File: src/rtl/ride_pkg.sv
// Shared types for the ride safety FSM and its event logger.
// Heartbeat fault code FC_HEARTBEAT is only emitted when RIDE_LOG_HEARTBEAT_EN is defined.
package ride_pkg;

  typedef enum logic [1:0] {
    ST_NORMAL   = 2'd0,
    ST_WARNING  = 2'd1,
    ST_FAULT    = 2'd2,
    ST_SHUTDOWN = 2'd3
  } state_t;

  localparam logic [2:0] FC_NONE      = 3'd0;
  localparam logic [2:0] FC_RESTRAINT = 3'd1;
  localparam logic [2:0] FC_BRAKE     = 3'd2;
  localparam logic [2:0] FC_VIBRATION = 3'd3;
  localparam logic [2:0] FC_QUEUE     = 3'd4;
  localparam logic [2:0] FC_HEARTBEAT = 3'd7;

  localparam int LOG_TS_W = 16;

  typedef struct packed {
    logic [LOG_TS_W-1:0] ts;
    state_t              prev_state;
    state_t              new_state;
    logic [2:0]          fault_code;
  } log_entry_t;

  typedef enum logic {
    S_LOG    = 1'b0,
    S_FROZEN = 1'b1
  } log_state_t;

  // Low 7 bits of a log entry; the timestamp is prepended by the logger.
  function automatic logic [6:0] pack_tail(input state_t prev_state,
                                           input state_t new_state,
                                           input logic [2:0] fault_code);
    return {prev_state, new_state, fault_code};
  endfunction

endpackage

File: src/rtl/ride_log_fifo.sv
// Generic DEPTH x WIDTH first-word-fall-through FIFO; push and pop may coincide even when full.
module ride_log_fifo #(
  parameter int DEPTH = 8,
  parameter int WIDTH = 23
) (
  input  logic                     clk,
  input  logic                     rst_n,
  input  logic                     push,
  input  logic [WIDTH-1:0]         din,
  input  logic                     pop,
  output logic [WIDTH-1:0]         dout,
  output logic                     full,
  output logic                     empty,
  output logic [$clog2(DEPTH):0]   count
);

  localparam int AW = $clog2(DEPTH);
  localparam logic [AW:0]   FULL_CNT = (AW+1)'(DEPTH);
  localparam logic [AW:0]   CNT_ONE  = (AW+1)'(1);
  localparam logic [AW-1:0] PTR_ONE  = AW'(1);

  logic [WIDTH-1:0] mem [DEPTH];
  logic [AW-1:0]    wr_ptr;
  logic [AW-1:0]    rd_ptr;
  logic             push_ok;
  logic             pop_ok;

  assign empty   = (count == '0);
  assign full    = (count == FULL_CNT);
  assign pop_ok  = pop && !empty;
  assign push_ok = push && (!full || pop_ok);
  assign dout    = empty ? '0 : mem[rd_ptr];

  always_ff @(posedge clk) begin
    if (push_ok) begin
      mem[wr_ptr] <= din;
    end
  end

  always_ff @(posedge clk or negedge rst_n) begin
    if (!rst_n) begin
      wr_ptr <= '0;
      rd_ptr <= '0;
      count  <= '0;
    end else begin
      if (push_ok) begin
        wr_ptr <= wr_ptr + PTR_ONE;
      end
      if (pop_ok) begin
        rd_ptr <= rd_ptr + PTR_ONE;
      end
      case ({push_ok, pop_ok})
        2'b10:   count <= count + CNT_ONE;
        2'b01:   count <= count - CNT_ONE;
        default: count <= count;
      endcase
    end
  end

endmodule

File: src/rtl/ride_event_logger.sv
// Timestamped black-box recorder of ride FSM state/fault changes; freezes after SHUTDOWN.
// Optional liveness entries on timestamp wrap: define RIDE_LOG_HEARTBEAT_EN.
module ride_event_logger
  import ride_pkg::*;
#(
  parameter int DEPTH  = 8,
  parameter int TS_W   = 16,
  parameter int DROP_W = 8
) (
  input  logic                     clk,
  input  logic                     rst_n,
  input  logic [1:0]               state_in,
  input  logic [2:0]               fault_code_in,
  input  logic                     clear_i,
  input  logic                     rd_ready,
  output logic                     rd_valid,
  output logic [TS_W+6:0]          rd_data,
  output logic [$clog2(DEPTH):0]   count,
  output logic                     frozen,
  output logic                     overflow,
  output logic [DROP_W-1:0]        drop_cnt
);

  localparam int EW = TS_W + 7;
  localparam logic [TS_W-1:0]   TS_ONE   = TS_W'(1);
  localparam logic [DROP_W-1:0] DROP_ONE = DROP_W'(1);

  logic [TS_W-1:0] ts;
  state_t          last_state;
  logic [2:0]      last_fc;
  state_t          cur_state;
  log_state_t      st;
  log_state_t      st_nxt;
  logic            evt;
  logic            push_req;
  logic            pop;
  logic            full;
  logic            empty;
  logic            drop;
  logic [EW-1:0]   entry;

`ifdef RIDE_LOG_HEARTBEAT_EN
  logic            ts_wrapped;

  // High for exactly the cycle in which ts reads 0 after rolling over.
  always_ff @(posedge clk or negedge rst_n) begin
    if (!rst_n) begin
      ts_wrapped <= 1'b0;
    end else begin
      ts_wrapped <= (ts == '1);
    end
  end
`endif

  assign cur_state = state_t'(state_in);
  assign evt       = (cur_state != last_state) || (fault_code_in != last_fc);
  assign rd_valid  = !empty;
  assign pop       = rd_valid && rd_ready;
  assign drop      = push_req && full && !pop;
  assign frozen    = (st == S_FROZEN);

  always_comb begin
    st_nxt   = st;
    push_req = 1'b0;
    entry    = '0;
    case (st)
      S_LOG: begin
        if (evt) begin
          push_req = 1'b1;
          entry    = {ts, pack_tail(last_state, cur_state, fault_code_in)};
          // A dropped SHUTDOWN still freezes the logger.
          if (cur_state == ST_SHUTDOWN) begin
            st_nxt = S_FROZEN;
          end
        end
`ifdef RIDE_LOG_HEARTBEAT_EN
        else if (ts_wrapped) begin
          push_req = 1'b1;
          entry    = {ts, pack_tail(last_state, last_state, FC_HEARTBEAT)};
        end
`endif
      end
      S_FROZEN: begin
        if (clear_i) begin
          st_nxt = S_LOG;
        end
      end
      default: st_nxt = S_LOG;
    endcase
  end

  always_ff @(posedge clk or negedge rst_n) begin
    if (!rst_n) begin
      st <= S_LOG;
    end else begin
      st <= st_nxt;
    end
  end

  // Last-seen tracks the inputs every cycle, which also provides the resync on unfreeze.
  always_ff @(posedge clk or negedge rst_n) begin
    if (!rst_n) begin
      ts         <= '0;
      last_state <= ST_NORMAL;
      last_fc    <= FC_NONE;
    end else begin
      ts         <= ts + TS_ONE;
      last_state <= cur_state;
      last_fc    <= fault_code_in;
    end
  end

  always_ff @(posedge clk or negedge rst_n) begin
    if (!rst_n) begin
      overflow <= 1'b0;
      drop_cnt <= '0;
    end else if (clear_i) begin
      overflow <= 1'b0;
      drop_cnt <= '0;
    end else if (drop) begin
      overflow <= 1'b1;
      if (drop_cnt != '1) begin
        drop_cnt <= drop_cnt + DROP_ONE;
      end
    end
  end

  ride_log_fifo #(
    .DEPTH (DEPTH),
    .WIDTH (EW)
  ) u_fifo (
    .clk   (clk),
    .rst_n (rst_n),
    .push  (push_req && !drop),
    .din   (entry),
    .pop   (pop),
    .dout  (rd_data),
    .full  (full),
    .empty (empty),
    .count (count)
  );

endmodule
File: config.mk
export PLATFORM = asap7
export DESIGN_NAME = ride_event_logger
export DESIGN_NICKNAME = d
export VERILOG_FILES = /design/src/rtl/ride_pkg.sv /design/src/rtl/ride_log_fifo.sv /design/src/rtl/ride_event_logger.sv
export SDC_FILE = /design/constraint.sdc
export NUM_CORES = 1
export LEC_CHECK = 0
export ABC_CLOCK_PERIOD_IN_PS = 340
export BUFFER_PORTS_ARGS = -buffer_cell BUFx2_ASAP7_75t_R
export CORE_MARGIN = 2
export CORE_UTILIZATION = 56
export CORNER = TC
export DETAILED_ROUTE_END_ITERATION = 10
export PLACE_DENSITY = 0.79
export RECOVER_POWER = 25
export SKIP_CTS_REPAIR_TIMING = 1
export SLEW_MARGIN = 20
export SYNTH_ARGS = -nofsm -noshare
export SYNTH_HDL_FRONTEND = slang
export SYNTH_SLANG_ARGS = --single-unit
export TNS_END_PERCENT = 100
File: constraint.sdc
# times in ps, capacitances in fF
create_clock -name clk -period 340 [get_ports clk]
set_input_delay 17 -clock clk [delete_from_list [all_inputs] [get_ports clk]]
set_output_delay 17 -clock clk [all_outputs]
set_load 1 [all_outputs]
---- After elaboration in Yosys (flattened, before gate mapping) ----
Memories as Yosys holds them, arrays and structs flattened.
Index checks and enable logic that the tools add are counted.
operators by class
  add/subtract/negate cells ............... 6
  $mul .................................... 0
  divide/modulo/power cells ............... 0
  magnitude comparators ................... 0
  eq/ne operators ......................... 7
  shift-type cells ........................ 0
  muxes and demuxes ....................... 17
  bitwise gates (word level) .............. 1
  reductions and logical operators ........ 17
operator list
  kind                                                 count
  two-way mux 23 bit                                   3
  two-way mux 8 bit                                    3
  adder 16 x 1 -> 16 bit, second input constant        1
  two-way mux 1 bit                                    9
  adder 8 x 1 -> 8 bit, second input constant          1
  != test 8 bit, second input constant                 1
  case mux 4 bit (2 select lines)                      1
  adder 3 x 1 -> 3 bit, second input constant          2
  logical AND 1 bit                                    6
  nonzero test 2 bit                                   3
  adder 4 x 1 -> 4 bit, second input constant          1
  equality test 2 bit, second input constant           2
  equality test 4 bit, second input constant           1
  zero test 1 bit                                      4
  zero test 4 bit                                      1
  subtractor 4 x 1 -> 4 bit, second input constant     1
  != test 3 bit                                        1
  equality test 2 x 1 -> 1 bit, second input constant  1
  logical OR 1 bit                                     2
  != test 2 bit                                        1
  case mux 1 bit (2 select lines)                      1
  AND reduction 2 bit                                  1
  NOT 1 bit                                            1
storage, ports and cells
  bits in registers ....................... 41
  latch bits .............................. 0
  bits in writable memories ............... 184
  ROM bits ................................ 0
  bits of input ports ..................... 9
  output and inout port bits .............. 38
  word-level logic and storage cells ...... 58
  memories kept ........................... 1
memory list
  name        depth  width  read ports  clocked after memory_dff  write ports  RTL line             text
  u_fifo.mem  8      23     1           0                         1            ride_log_fifo.sv:22  logic [WIDTH-1:0] mem [DEPTH];

---- Depth between registers and ports, before layout ----
Gate-level depths: netlist of the first run.
  word-level depth ........................ 11
  mapped depth ............................ 11
  mapped depth without buffers ............ 8

---- Hierarchy ----
A second synthesis of the first run with hierarchy kept.
unflattened totals
  cell total of the unflattened synthesis .. 1294
  area, all modules ....................... 162.786 um2
by module, submodules not included
  module             times used  cells an instance  area each (um2)  sequential area each (um2)
  ride_log_fifo      1           1147               139.866          57.445
  ride_event_logger  1           147                22.920           11.751

---- Least setup slack after synthesis of the first run ----
Ideal clock, no wire load.
  kind .................................... register to register
  start point ............................. register last_fc[1]
  end point ............................... register u_fifo.count[2]
  setup time .............................. 18.9 ps
  arrival time ............................ 357.3 ps
  data required time ...................... 321.1 ps
  path slack .............................. -36.2 ps
  stages on the path, launching flop included .. 11
  buffers on the path ..................... 2
  clock period less this slack ............ 376.2 ps
  cells stage by stage .................... DFFASRHQNx1 XOR2x2 AND4x1 AO21x1 BUFx2 BUFx3 AND2x2 FAx1 AND2x2 AO22x1 XNOR2x2
between the ends
  longest elaborated chain between the ends .. 11
  elaborated cells between the ends (all ways) .. 13
  classes of those cells .................. eq/ne (3); mux (3); reduce/logical (7)
RTL lines
  item                                                                          RTL line                  text
  start: declaration                                                            ride_event_logger.sv:30   logic [2:0] last_fc;
  start signal: assignment                                                      ride_event_logger.sv:109  last_fc <= fault_code_in;
  != test 3 bit *                                                               ride_event_logger.sv:56   assign evt = (cur_state != last_state) || (fault_code_in != last_fc);
  logical OR 1 bit *                                                            ride_event_logger.sv:56
  two-way mux 1 bit *                                                           ride_event_logger.sv:68   if (evt) begin
  two-way mux 1 bit *                                                           ride_event_logger.sv:66   case (st)
  logical AND 1 bit (2 in series)                                               ride_event_logger.sv:59   assign drop = push_req && full && !pop;
  zero test 1 bit                                                               ride_event_logger.sv:134  .push (push_req && !drop),
  logical AND 1 bit *                                                           ride_event_logger.sv:134
  logical AND 1 bit *                                                           ride_log_fifo.sv:31       assign push_ok = push && (!full || pop_ok);
  equality test 2 x 1 -> 1 bit / equality test 2 bit (equally long branches)    ride_log_fifo.sv:52       case ({push_ok, pop_ok})
  case mux 4 bit (2 select lines) / nonzero test 2 bit (equally long branches)  --
  end signal: assignment                                                        ride_log_fifo.sv:53       2'b10: count <= count + CNT_ONE;
  end signal: assignment                                                        ride_log_fifo.sv:54       2'b01: count <= count - CNT_ONE;
  end signal: assignment                                                        ride_log_fifo.sv:55       default: count <= count;
  end: declaration                                                              ride_log_fifo.sv:14       output logic [$clog2(DEPTH):0] count
Every way passes the cells marked *; elsewhere a longest branch is shown, timed or not.
A chain may end at the register's enable or synchronous reset.

---- Worst setup path after layout of the first run ----
  start point ............................. register u_fifo.rd_ptr[1]
  end point ............................... output rd_data[8]
between the ends
  longest elaborated chain between the ends .. 2
RTL lines
  item                      RTL line                 text
  start: declaration        ride_log_fifo.sv:24      logic [AW-1:0] rd_ptr;
  start signal: assignment  ride_log_fifo.sv:50      rd_ptr <= rd_ptr + PTR_ONE;
  memory read (8 x 23 bit)  --
  two-way mux 23 bit        ride_log_fifo.sv:32      assign dout = empty ? '0 : mem[rd_ptr];
  end: declaration          ride_event_logger.sv:17  output logic [TS_W+6:0] rd_data,
Every way passes these cells.

==> results of run 1 <==
==> worst max-delay path by stage <==
stage                      from  slack (ps)                end  depth (start not counted)
2_1_floorplan        last_fc[1]          -6    u_fifo.count[2]                         10
3_3_place_gp      last_state[1]          21  u_fifo.mem[1][17]                          6
3_5_place_dp      last_state[1]          14  u_fifo.mem[1][18]                          6
4_1_cts        u_fifo.rd_ptr[1]         -68         rd_data[8]                          6
5_1_grt        u_fifo.rd_ptr[1]         -50         rd_data[9]                          6
6_report       u_fifo.rd_ptr[1]         -42         rd_data[8]                          6
==> metrics by stage <==
step	power, W	util [%]	instance area [sq um]	TNS [ps]	worst slack (ps)
6_report	0.004255	65.36	186.1	-807.4	-41.87
5_1_grt	0.004386	65.36	186.1	-1059	-49.55
4_1_cts	0.004006	62.16	177.0	-1402	-68.09
3_5_place_dp	0.003399	59.76	170.2	0	13.86
3_3_place_gp	0.003373	59.76	170.2	0	20.78
2_1_floorplan	0.003043	-	165.4	-5.713	-5.713
==> worst max-delay path, stage by stage, from the launching register on <==
cell         delay [ps]
DFFASRHQNx1          67
BUFx3                31
BUFx10               31
OA211x2              52
OR3x1                31
AND3x1               21
BUFx3                21
==> cell usage in the layout (no fill, tap or decap), types with 4 or more instances in the layout <==
master,count
OR4x1,26
BUFx4f,12
AND3x1,36
OA211x2,94
AND4x1,14
NAND2x1,105
AOI211x1,4
BUFx8,24
OR2x2,22
NAND2x2,4
OR3x1,59
AO21x1,145
INVx1,116
BUFx12f,12
BUFx3,64
XNOR2x2,10
BUFx2,82
TIEHIx1,41
BUFx6f,31
AND2x2,6
OAI21x1,148
DFFHQNx1,184
DFFASRHQNx1,41
XOR2x2,11
AOI21x1,29
OA21x2,30
NOR2x1,12
BUFx4,5
==> cell type report <==
| cell class | count | area [sq um] |
|---|---|---|
| clock inverter | 1 | 0.3499 |
| tie | 41 | 1.793 |
| timing repair buffer | 186 | 19.27 |
| tap | 124 | 3.616 |
| sequential | 225 | 69.20 |
| inverter | 117 | 5.132 |
| clock buffer | 46 | 6.488 |
| fill | 1393 | 98.65 |
| multi-input combinational | 775 | 80.25 |
==> kinds of logic after synthesis <==
logic type      after synthesis  synth area share, %
compound gates              464                30.78
other cells                   1              0.02678
xor+xnor                     21                2.062
fa+ha+maj                     1               0.1250
simple gates                289                16.07
buf+inv                     235                8.562
flops                       225                42.37
==> where the power goes <==
group / internal, W / leakage [nW] / total (W) / switching [W]
clock network: 0.000347 / 8.53 / 0.000629 / 0.000282
registers: 0.00126 / 48.1 / 0.00143 / 0.000171
logic: 0.00112 / 102 / 0.00220 / 0.00108
total: 0.00272 / 158 / 0.00426 / 0.00153
==> flip-flops by register name, indices dropped and copies added (netlist names) <==
signal,flops
last_fc,3
ts,16
u_fifo.count,4
drop_cnt,8
overflow,1
frozen,1
last_state,2
u_fifo.mem,184
u_fifo.rd_ptr,3
u_fifo.wr_ptr,3
==> routing by layer <==
| layer | wire [microns] | global-route usage (%) | up-vias |
|---|---|---|---|
| M6 | 0 | 0 | 0 |
| M5 | 69 | 1.299 | 0 |
| M7 | 0 | 0 | - |
| M4 | 553 | 1.963 | 85 |
| M1 | - | - | 4482 |
| M3 | 1867 | 19.61 | 924 |
| M2 | 1257 | 22.03 | 6619 |
==> flow_summary.yaml, run 1 <==
critical_path:
  path_class: "reg -> out"
  start_kind: "flop"
  reg2reg_depth: 7
  crit_required_ps: 323
  r2r_end: "u_fifo.mem[6][17]"
  worstSetupEndpointType: "primary output"
  cp.arrival_ps: 365
  cp_max_fo: 42
  rrSetupSlack_ps: 8
  r2r-start: "last_state[1]"
cts:
  numClockSinks: 225
  cts_max_level: 1
  cts_max_path_buffers: 3
  cts-root-buf: "BUFx4"
  clk_pin_slew_ps: 16
  cts_buffers: 27
  clk_latency_ps: 101
  tritoncts: "built"
timing:
  period_share_pct: 112.3
  setup_viol: 23
  hold_viol: 0
  rsz0062_at_grt: "true"
  hold_slack_ps: 2.884
  fin_skew_ps: 11.33
  max_freq_mhz: 2619
  timing.slew.headroom_pct: 43.52
  drv_slew: 0
  setup_ws_ps: -41.87
  worst_pin_slew_ps: 180.7
  fin_crit_ps: 381.9
yosys:
  yosysTopAreaCell: "DFFHQNx1"
  synthesis.area_sq_um: 163.3
  yosysSeqAreaShare_pct: 42.37
  yosysMostFrequentCell: "DFFHQNx1"
  ys_seq_elements: 225
  netlist.area_leader.share_pct: 32.85
  ys_top_cells_by_count: "DFFHQNx1 (184), OAI21x1 (148), AO21x1 (146)"
  async_flop_share_pct: 18.22
  syn_area_per_cell_sq_um: 0.1321
  synth_area_leaders: "DFFHQNx1 (33%), OAI21x1 (11%), DFFASRHQNx1 (9.5%), AO21x1 (7.8%), OA211x2 (6.7%)"
  synthFlopType: "DFFHQNx1"
  synthCells: 1236
  ys_warn_count: 1
  ys_types: 36
run:
  max-cap-violations: 0
drt:
  drt_pass1_iterations: 4
  dr.first_iter.drc_count: 330
  wl_per_cell_microns: 2.474
  routed_wl_microns: 3748
  drc_errors: 0
  via_count: 12110
  viasPerCell: 7.993
  ant_nets: 0
grt:
  grt-ovfl-total: 0
  grt_pass1_wl_microns: 5349
  grt_usage_pct: 9.298
  grt_max_degree: 43
  grt_pass1_vias: 10350
cells_and_area:
  layout.nets: 1383
  final_cell_count_no_fill: 1515
  n_antenna_cell: 0
  drive_gt1_share_pct: 30.12
  area_delta_synth_final_pct: 13.95
die:
  start_util_pct: 57.35
  core_sq_um: 284.7
  die_area_sq_um: 444.2
  die_w_microns: 21.08
  io_pins: 47
  die_h_microns: 21.08
  num_rows: 62
placed_design:
  gp_congestion: 0.5651
  dp_cells: 1392
  numPortBuffers: 46
  dp_hpwl_microns: 2272
power_and_ir_drop:
  cellLeakagePower_nw: 158.3
  power.density_nw_per_um2: 22860
  vdd_ir_drop_max_mv: 9.375
outcome:
  violations: "setup timing"
  status: "finished with violations"
min_path:
  min_delay_worst_endpoint: "last_state[1]"
  worstHoldStart: "state_in[1]"
  hold_depth: 5
  hp-class: "in -> reg"
Power figures use the tool's default switching activity.
==> run 2: changes to the inputs <==
- GPL_TIMING_DRIVEN: not set -> 0
- REMOVE_ABC_BUFFERS: not set -> 1
==> flow_summary.yaml, run 2 (synthesis results as in run 1) <==
critical_path:
  cpMaxStageDelayCell: "DFFASRHQNx1"
  cp_num_buf_inv: 8
  start_kind: "flop"
  rrSetupSlack_ps: -34
  crit_required_ps: 323
  path_class: "reg -> out"
  cpPeakStageDelay_ps: 58
  r2r_end: "u_fifo.mem[5][22]"
  crit_top_cell: "BUFx12f"
  cp_max_fo: 7
  path_cells: "BUFx3 > BUFx6f > BUFx12f > BUFx12f > BUFx12f > BUFx12f > BUFx12f > NAND2x1 > OA211x2 > OR3x1 > AND3x1 > BUFx3"
  cp.arrival_ps: 411
  reg2reg_depth: 11
  worstSetupEndpointType: "primary output"
  path_delay_family: "buffers and inverters"
  r2r-start: "last_fc[1]"
grt:
  grt_pass1_wl_microns: 5241
  grt_usage_pct: 9.008
  grt_max_degree: 43
  grt_pass1_vias: 10150
  grt-ovfl-total: 0
drt:
  ant_nets: 0
  viasPerCell: 8.158
  drt-m2-wl_microns: 1273
  dr.first_iter.drc_count: 443
  wl_per_cell_microns: 2.662
  wl_m3_microns: 2195
  drt_pass1_iterations: 4
  via_count: 12920
  drc_errors: 0
  dr_wl_m4_microns: 633
  routed_wl_microns: 4216
  highest_layer: "M5"
cells_and_area:
  largest_reg_flops: 184
  drive_gt1_share_pct: 34.59
  area_delta_synth_final_pct: 21.78
  layout.nets: 1450
  reg.largest.list: "u_fifo.mem x184, ts x16, drop_cnt x8"
  largest-register: "u_fifo.mem"
  final_common_cell: "DFFHQNx1"
  n_antenna_cell: 0
  final_cell_mix: "DFFHQNx1 (184), OAI21x1 (148), AO21x1 (146), INVx1 (113), NAND2x1 (103)"
outcome:
  violations: "setup timing"
  status: "finished with violations"
die:
  die_h_microns: 21.08
  die_w_microns: 21.08
  start_util_pct: 57.35
  core_sq_um: 284.7
  num_rows: 62
  io_pins: 47
  die_area_sq_um: 444.2
power_and_ir_drop:
  cellLeakagePower_nw: 180.4
  vdd_ir_drop_max_mv: 7.020
  p_seq_share_pct: 32.0
  power.switching_w: 0.001604
  power_w: 0.004508
  p_int_w: 0.002904
  p_comb_share_pct: 53.3
  p_sw_share_pct: 35.57
  power.density_nw_per_um2: 22670
  power_frac_clock_pct: 14.7
timing:
  fin_skew_ps: 6.566
  timing.slew.headroom_pct: 34.00
  hold_viol: 0
  period_share_pct: 126.0
  setup_ws_ps: -88.44
  max_freq_mhz: 2334
  worst_pin_slew_ps: 211.2
  rsz0062_at_grt: "true"
  hold_slack_ps: 9.310
  drv_slew: 0
  setup_viol: 152
  fin_crit_ps: 428.4
cts:
  clk_pin_slew_ps: 16
  cts_max_level: 1
  numClockSinks: 225
  tritoncts: "built"
  cts_buffers: 26
  clk_latency_ps: 99
  cts_max_path_buffers: 3
  cts-root-buf: "BUFx4"
placed_design:
  numPortBuffers: 46
  dp_slack_ps: -98.86
  gp_congestion: 0.5483
  dp_hpwl_microns: 2126
min_path:
  hold_depth: 5
  worstHoldStart: "fault_code_in[2]"
  hp-class: "in -> reg"
  min_delay_worst_endpoint: "last_fc[2]"
run:
  max-cap-violations: 0
[run 2: cell types whose count changed in the layout (fill, tap and decap cells not counted), moves of 3 or more]
cell / before / now
BUFx12f: 12 / 33
BUFx3: 64 / 80
BUFx16f: 0 / 6
BUFx6f: 31 / 42
BUFx10: 2 / 5
INVx1: 116 / 113
AND3x1: 36 / 30
AND3x2: 0 / 6
NAND2x2: 4 / 9
[run 2: layout make-up]
| class | count | area, sq um |
|---|---|---|
| well taps | 124 | 3.616 |
| repair buffers | 247 | 30.49 |
| fillers | 1110 | 85.86 |
| flip-flops and latches | 225 | 69.20 |
| clock inverters | 1 | 0.07290 |
| inverters | 117 | 5.351 |
| multi-input cells | 781 | 81.33 |
| tie cells | 41 | 1.793 |
| repair inverters | 1 | 0.08748 |
| clock buffers | 47 | 6.955 |
[run 2: worst register-to-register path: cells and delay by family, from the launching register on]
family	cells	stage delay [ps]
xor+xnor	1	34
flops	1	60
simple gates	1	47
compound gates	3	80
buf+inv	6	135
[run 2: routing by layer]
metal | track usage [%] | vias up
M1 | - | 4628
M2 | 20.71 | 7017
M3 | 19.75 | 1155
M4 | 1.415 | 122
M5 | 1.418 | 0
M6 | 0 | 0
M7 | 0 | -
[run 2: worst max-delay path by stage]
| stage | start | to | slack (ps) | cells after the start |
|---|---|---|---|---|
| 3_5_place_dp | u_fifo.rd_ptr[2] | rd_data[2] | -99 | 4 |
| 6_report | u_fifo.rd_ptr[0] | rd_data[22] | -88 | 12 |
| 4_1_cts | u_fifo.rd_ptr[2] | rd_data[2] | -203 | 4 |
| 2_1_floorplan | u_fifo.rd_ptr[0] | rd_data[7] | -478 | 3 |
| 3_3_place_gp | u_fifo.rd_ptr[0] | rd_data[2] | -633 | 4 |
| 5_1_grt | u_fifo.rd_ptr[0] | rd_data[13] | -99 | 12 |
[run 2: metrics by stage]
step	cells	util, %	setup TNS (ps)	cell area [sq um]
6_report	1584	69.85	-3595	198.9
5_1_grt	1584	69.85	-4612	198.9
4_1_cts	1417	62.28	-14092	177.4
3_5_place_dp	1369	59.82	-10703	170.3
3_3_place_gp	1328	57.30	-74032	163.2
2_1_floorplan	1158	-	-44305	156.2
[run 2: power by group through the flow]
stage	registers (W)	logic [W]	clock network, W
2_1_floorplan	0.00152	0.00136	0
3_3_place_gp	0.00154	0.00159	0
3_5_place_dp	0.00149	0.00194	0
4_1_cts	0.00147	0.00194	0.000657
5_1_grt	0.00146	0.00249	0.000681
6_report	0.00144	0.00240	0.000662
==> run 3: changes to the inputs <==
- ABC_CLOCK_PERIOD_IN_PS: 340 -> 540
- CORE_UTILIZATION: 56 -> 58
- clock period: 340 -> 540 ps (I/O delays scaled with it)
==> flow_summary.yaml, run 3 (synthesis results as in run 1) <==
placed_design:
  placed_area_sq_um: 170.2
  numPortBuffers: 46
  gp_congestion: 0.5423
  dp_hpwl_microns: 2171
outcome:
  status: "finished with violations"
  violations: "hold timing"
grt:
  grt_max_degree: 43
  grt_pass1_vias: 10160
  grt_pass1_wl_microns: 5225
  grt_usage_pct: 9.148
  grt-ovfl-total: 0
cts:
  numClockSinks: 225
  tritoncts: "built"
  clk_latency_ps: 102
  clk_pin_slew_ps: 16
  cts_buffers: 26
  cts-root-buf: "BUFx4"
  cts_max_level: 1
  cts_max_path_buffers: 3
timing:
  rsz0062_at_grt: "false"
  fin_crit_ps: 473.8
  tns_ps: 0
  fin_skew_ps: 9.254
  max_freq_mhz: 2110
  drv_slew: 0
  timing.slew.headroom_pct: 22.87
  hold_slack_ps: -0.3427
  worst_pin_slew_ps: 246.8
  period_share_pct: 87.75
  setup_viol: 0
  hold_viol: 1
cells_and_area:
  postLayoutCellArea_sq_um: 181.0
  n_antenna_cell: 0
  largest-register: "u_fifo.mem"
  drive_gt1_share_pct: 26.53
  area_delta_synth_final_pct: 10.86
  final_common_cell: "DFFHQNx1"
  final_cell_mix: "DFFHQNx1 (184), OAI21x1 (148), AO21x1 (145), INVx1 (117), NAND2x1 (106)"
  layout.nets: 1317
  reg.largest.list: "u_fifo.mem x184, ts x16, drop_cnt x8"
  largest_reg_flops: 184
power_and_ir_drop:
  p_comb_share_pct: 47.3
  p_int_w: 0.001692
  power_frac_clock_pct: 17.6
  power.density_nw_per_um2: 14420
  p_sw_share_pct: 35.19
  cellLeakagePower_nw: 151.1
  p_seq_share_pct: 35.0
  power.switching_w: 0.0009188
  vdd_ir_drop_max_mv: 6.778
critical_path:
  cp.arrival_ps: 447
  start_kind: "flop"
  reg2reg_depth: 9
  path_class: "reg -> out"
  crit_required_ps: 513
  rrSetupSlack_ps: 84
  r2r_end: "u_fifo.mem[6][20]"
  cp_max_fo: 31
  r2r-start: "last_state[0]"
  worstSetupEndpointType: "primary output"
drt:
  ant_nets: 0
  viasPerCell: 7.904
  drt_pass1_iterations: 4
  dr.first_iter.drc_count: 283
  routed_wl_microns: 3399
  via_count: 11450
  wl_per_cell_microns: 2.346
  drc_errors: 0
die:
  num_rows: 61
  io_pins: 47
  core_sq_um: 274.8
  die_h_microns: 20.78
  start_util_pct: 59.43
  die_w_microns: 20.78
  die_area_sq_um: 431.8
run:
  max-cap-violations: 0
min_path:
  hp-class: "in -> async"
run 3: worst max-delay path: stages, from the launching register on:
cell         delay [ps]
DFFASRHQNx1          91
BUFx6f               37
INVx1                51
BUFx16f              47
OA211x2              44
OR3x1                29
AND3x1               18
BUFx2                21
run 3: how the worst max path moves through the flow:
stage | startpoint | to | cells after the start
2_1_floorplan | u_fifo.rd_ptr[0] | rd_data[7] | 3
3_3_place_gp | u_fifo.rd_ptr[0] | rd_data[12] | 4
3_5_place_dp | u_fifo.rd_ptr[2] | rd_data[15] | 4
4_1_cts | u_fifo.rd_ptr[2] | rd_data[15] | 4
5_1_grt | u_fifo.rd_ptr[1] | rd_data[14] | 7
6_report | u_fifo.rd_ptr[1] | rd_data[12] | 7
run 3: cell type report:
type,instances,area (sq um)
Multi-Input combinational cell,775,80.12
Tie cell,41,1.793
Inverter,117,5.118
Fill cell,1352,93.78
Sequential cell,225,69.20
Clock inverter,3,0.4957
Tap cell,122,3.558
Timing Repair Buffer,121,12.96
Clock buffer,45,7.800
run 3: through the flow:
step | setup WS [ps] | instances | power (W) | hold slack, ps | utilization (%)
global route | 53.86 | 1449 | 0.002700 | 1.625 | 65.88
finish | 66.17 | 1449 | 0.002611 | -0.3427 | 65.88
detailed placement | 90.48 | 1368 | 0.002157 | 41.86 | 61.93
global placement | -439.2 | 1326 | 0.002059 | 41.80 | 59.35
CTS | -16.05 | 1416 | 0.002606 | -65.15 | 64.95
floorplan | -288.0 | 1158 | 0.001916 | 5.837 | -
run 3: power by group through the flow:
stage	registers (W)	logic, W	clock network (W)
after floorplan	0.000979	0.000937	0
after global placement	0.000989	0.00107	0
after detailed placement	0.000940	0.00122	0
after CTS	0.000922	0.00122	0.000462
after global routing	0.000925	0.00130	0.000479
final	0.000915	0.00124	0.000461
run 3: layer usage:
layer  track usage, %  up-vias  wire length, microns
M2              21.35     6328                  1196
M7                  0        -                     0
M4              1.624       72                   359
M6                  0        0                     0
M1                  -     4352                     -
M5              1.463        2                    61
M3              19.71      699                  1782
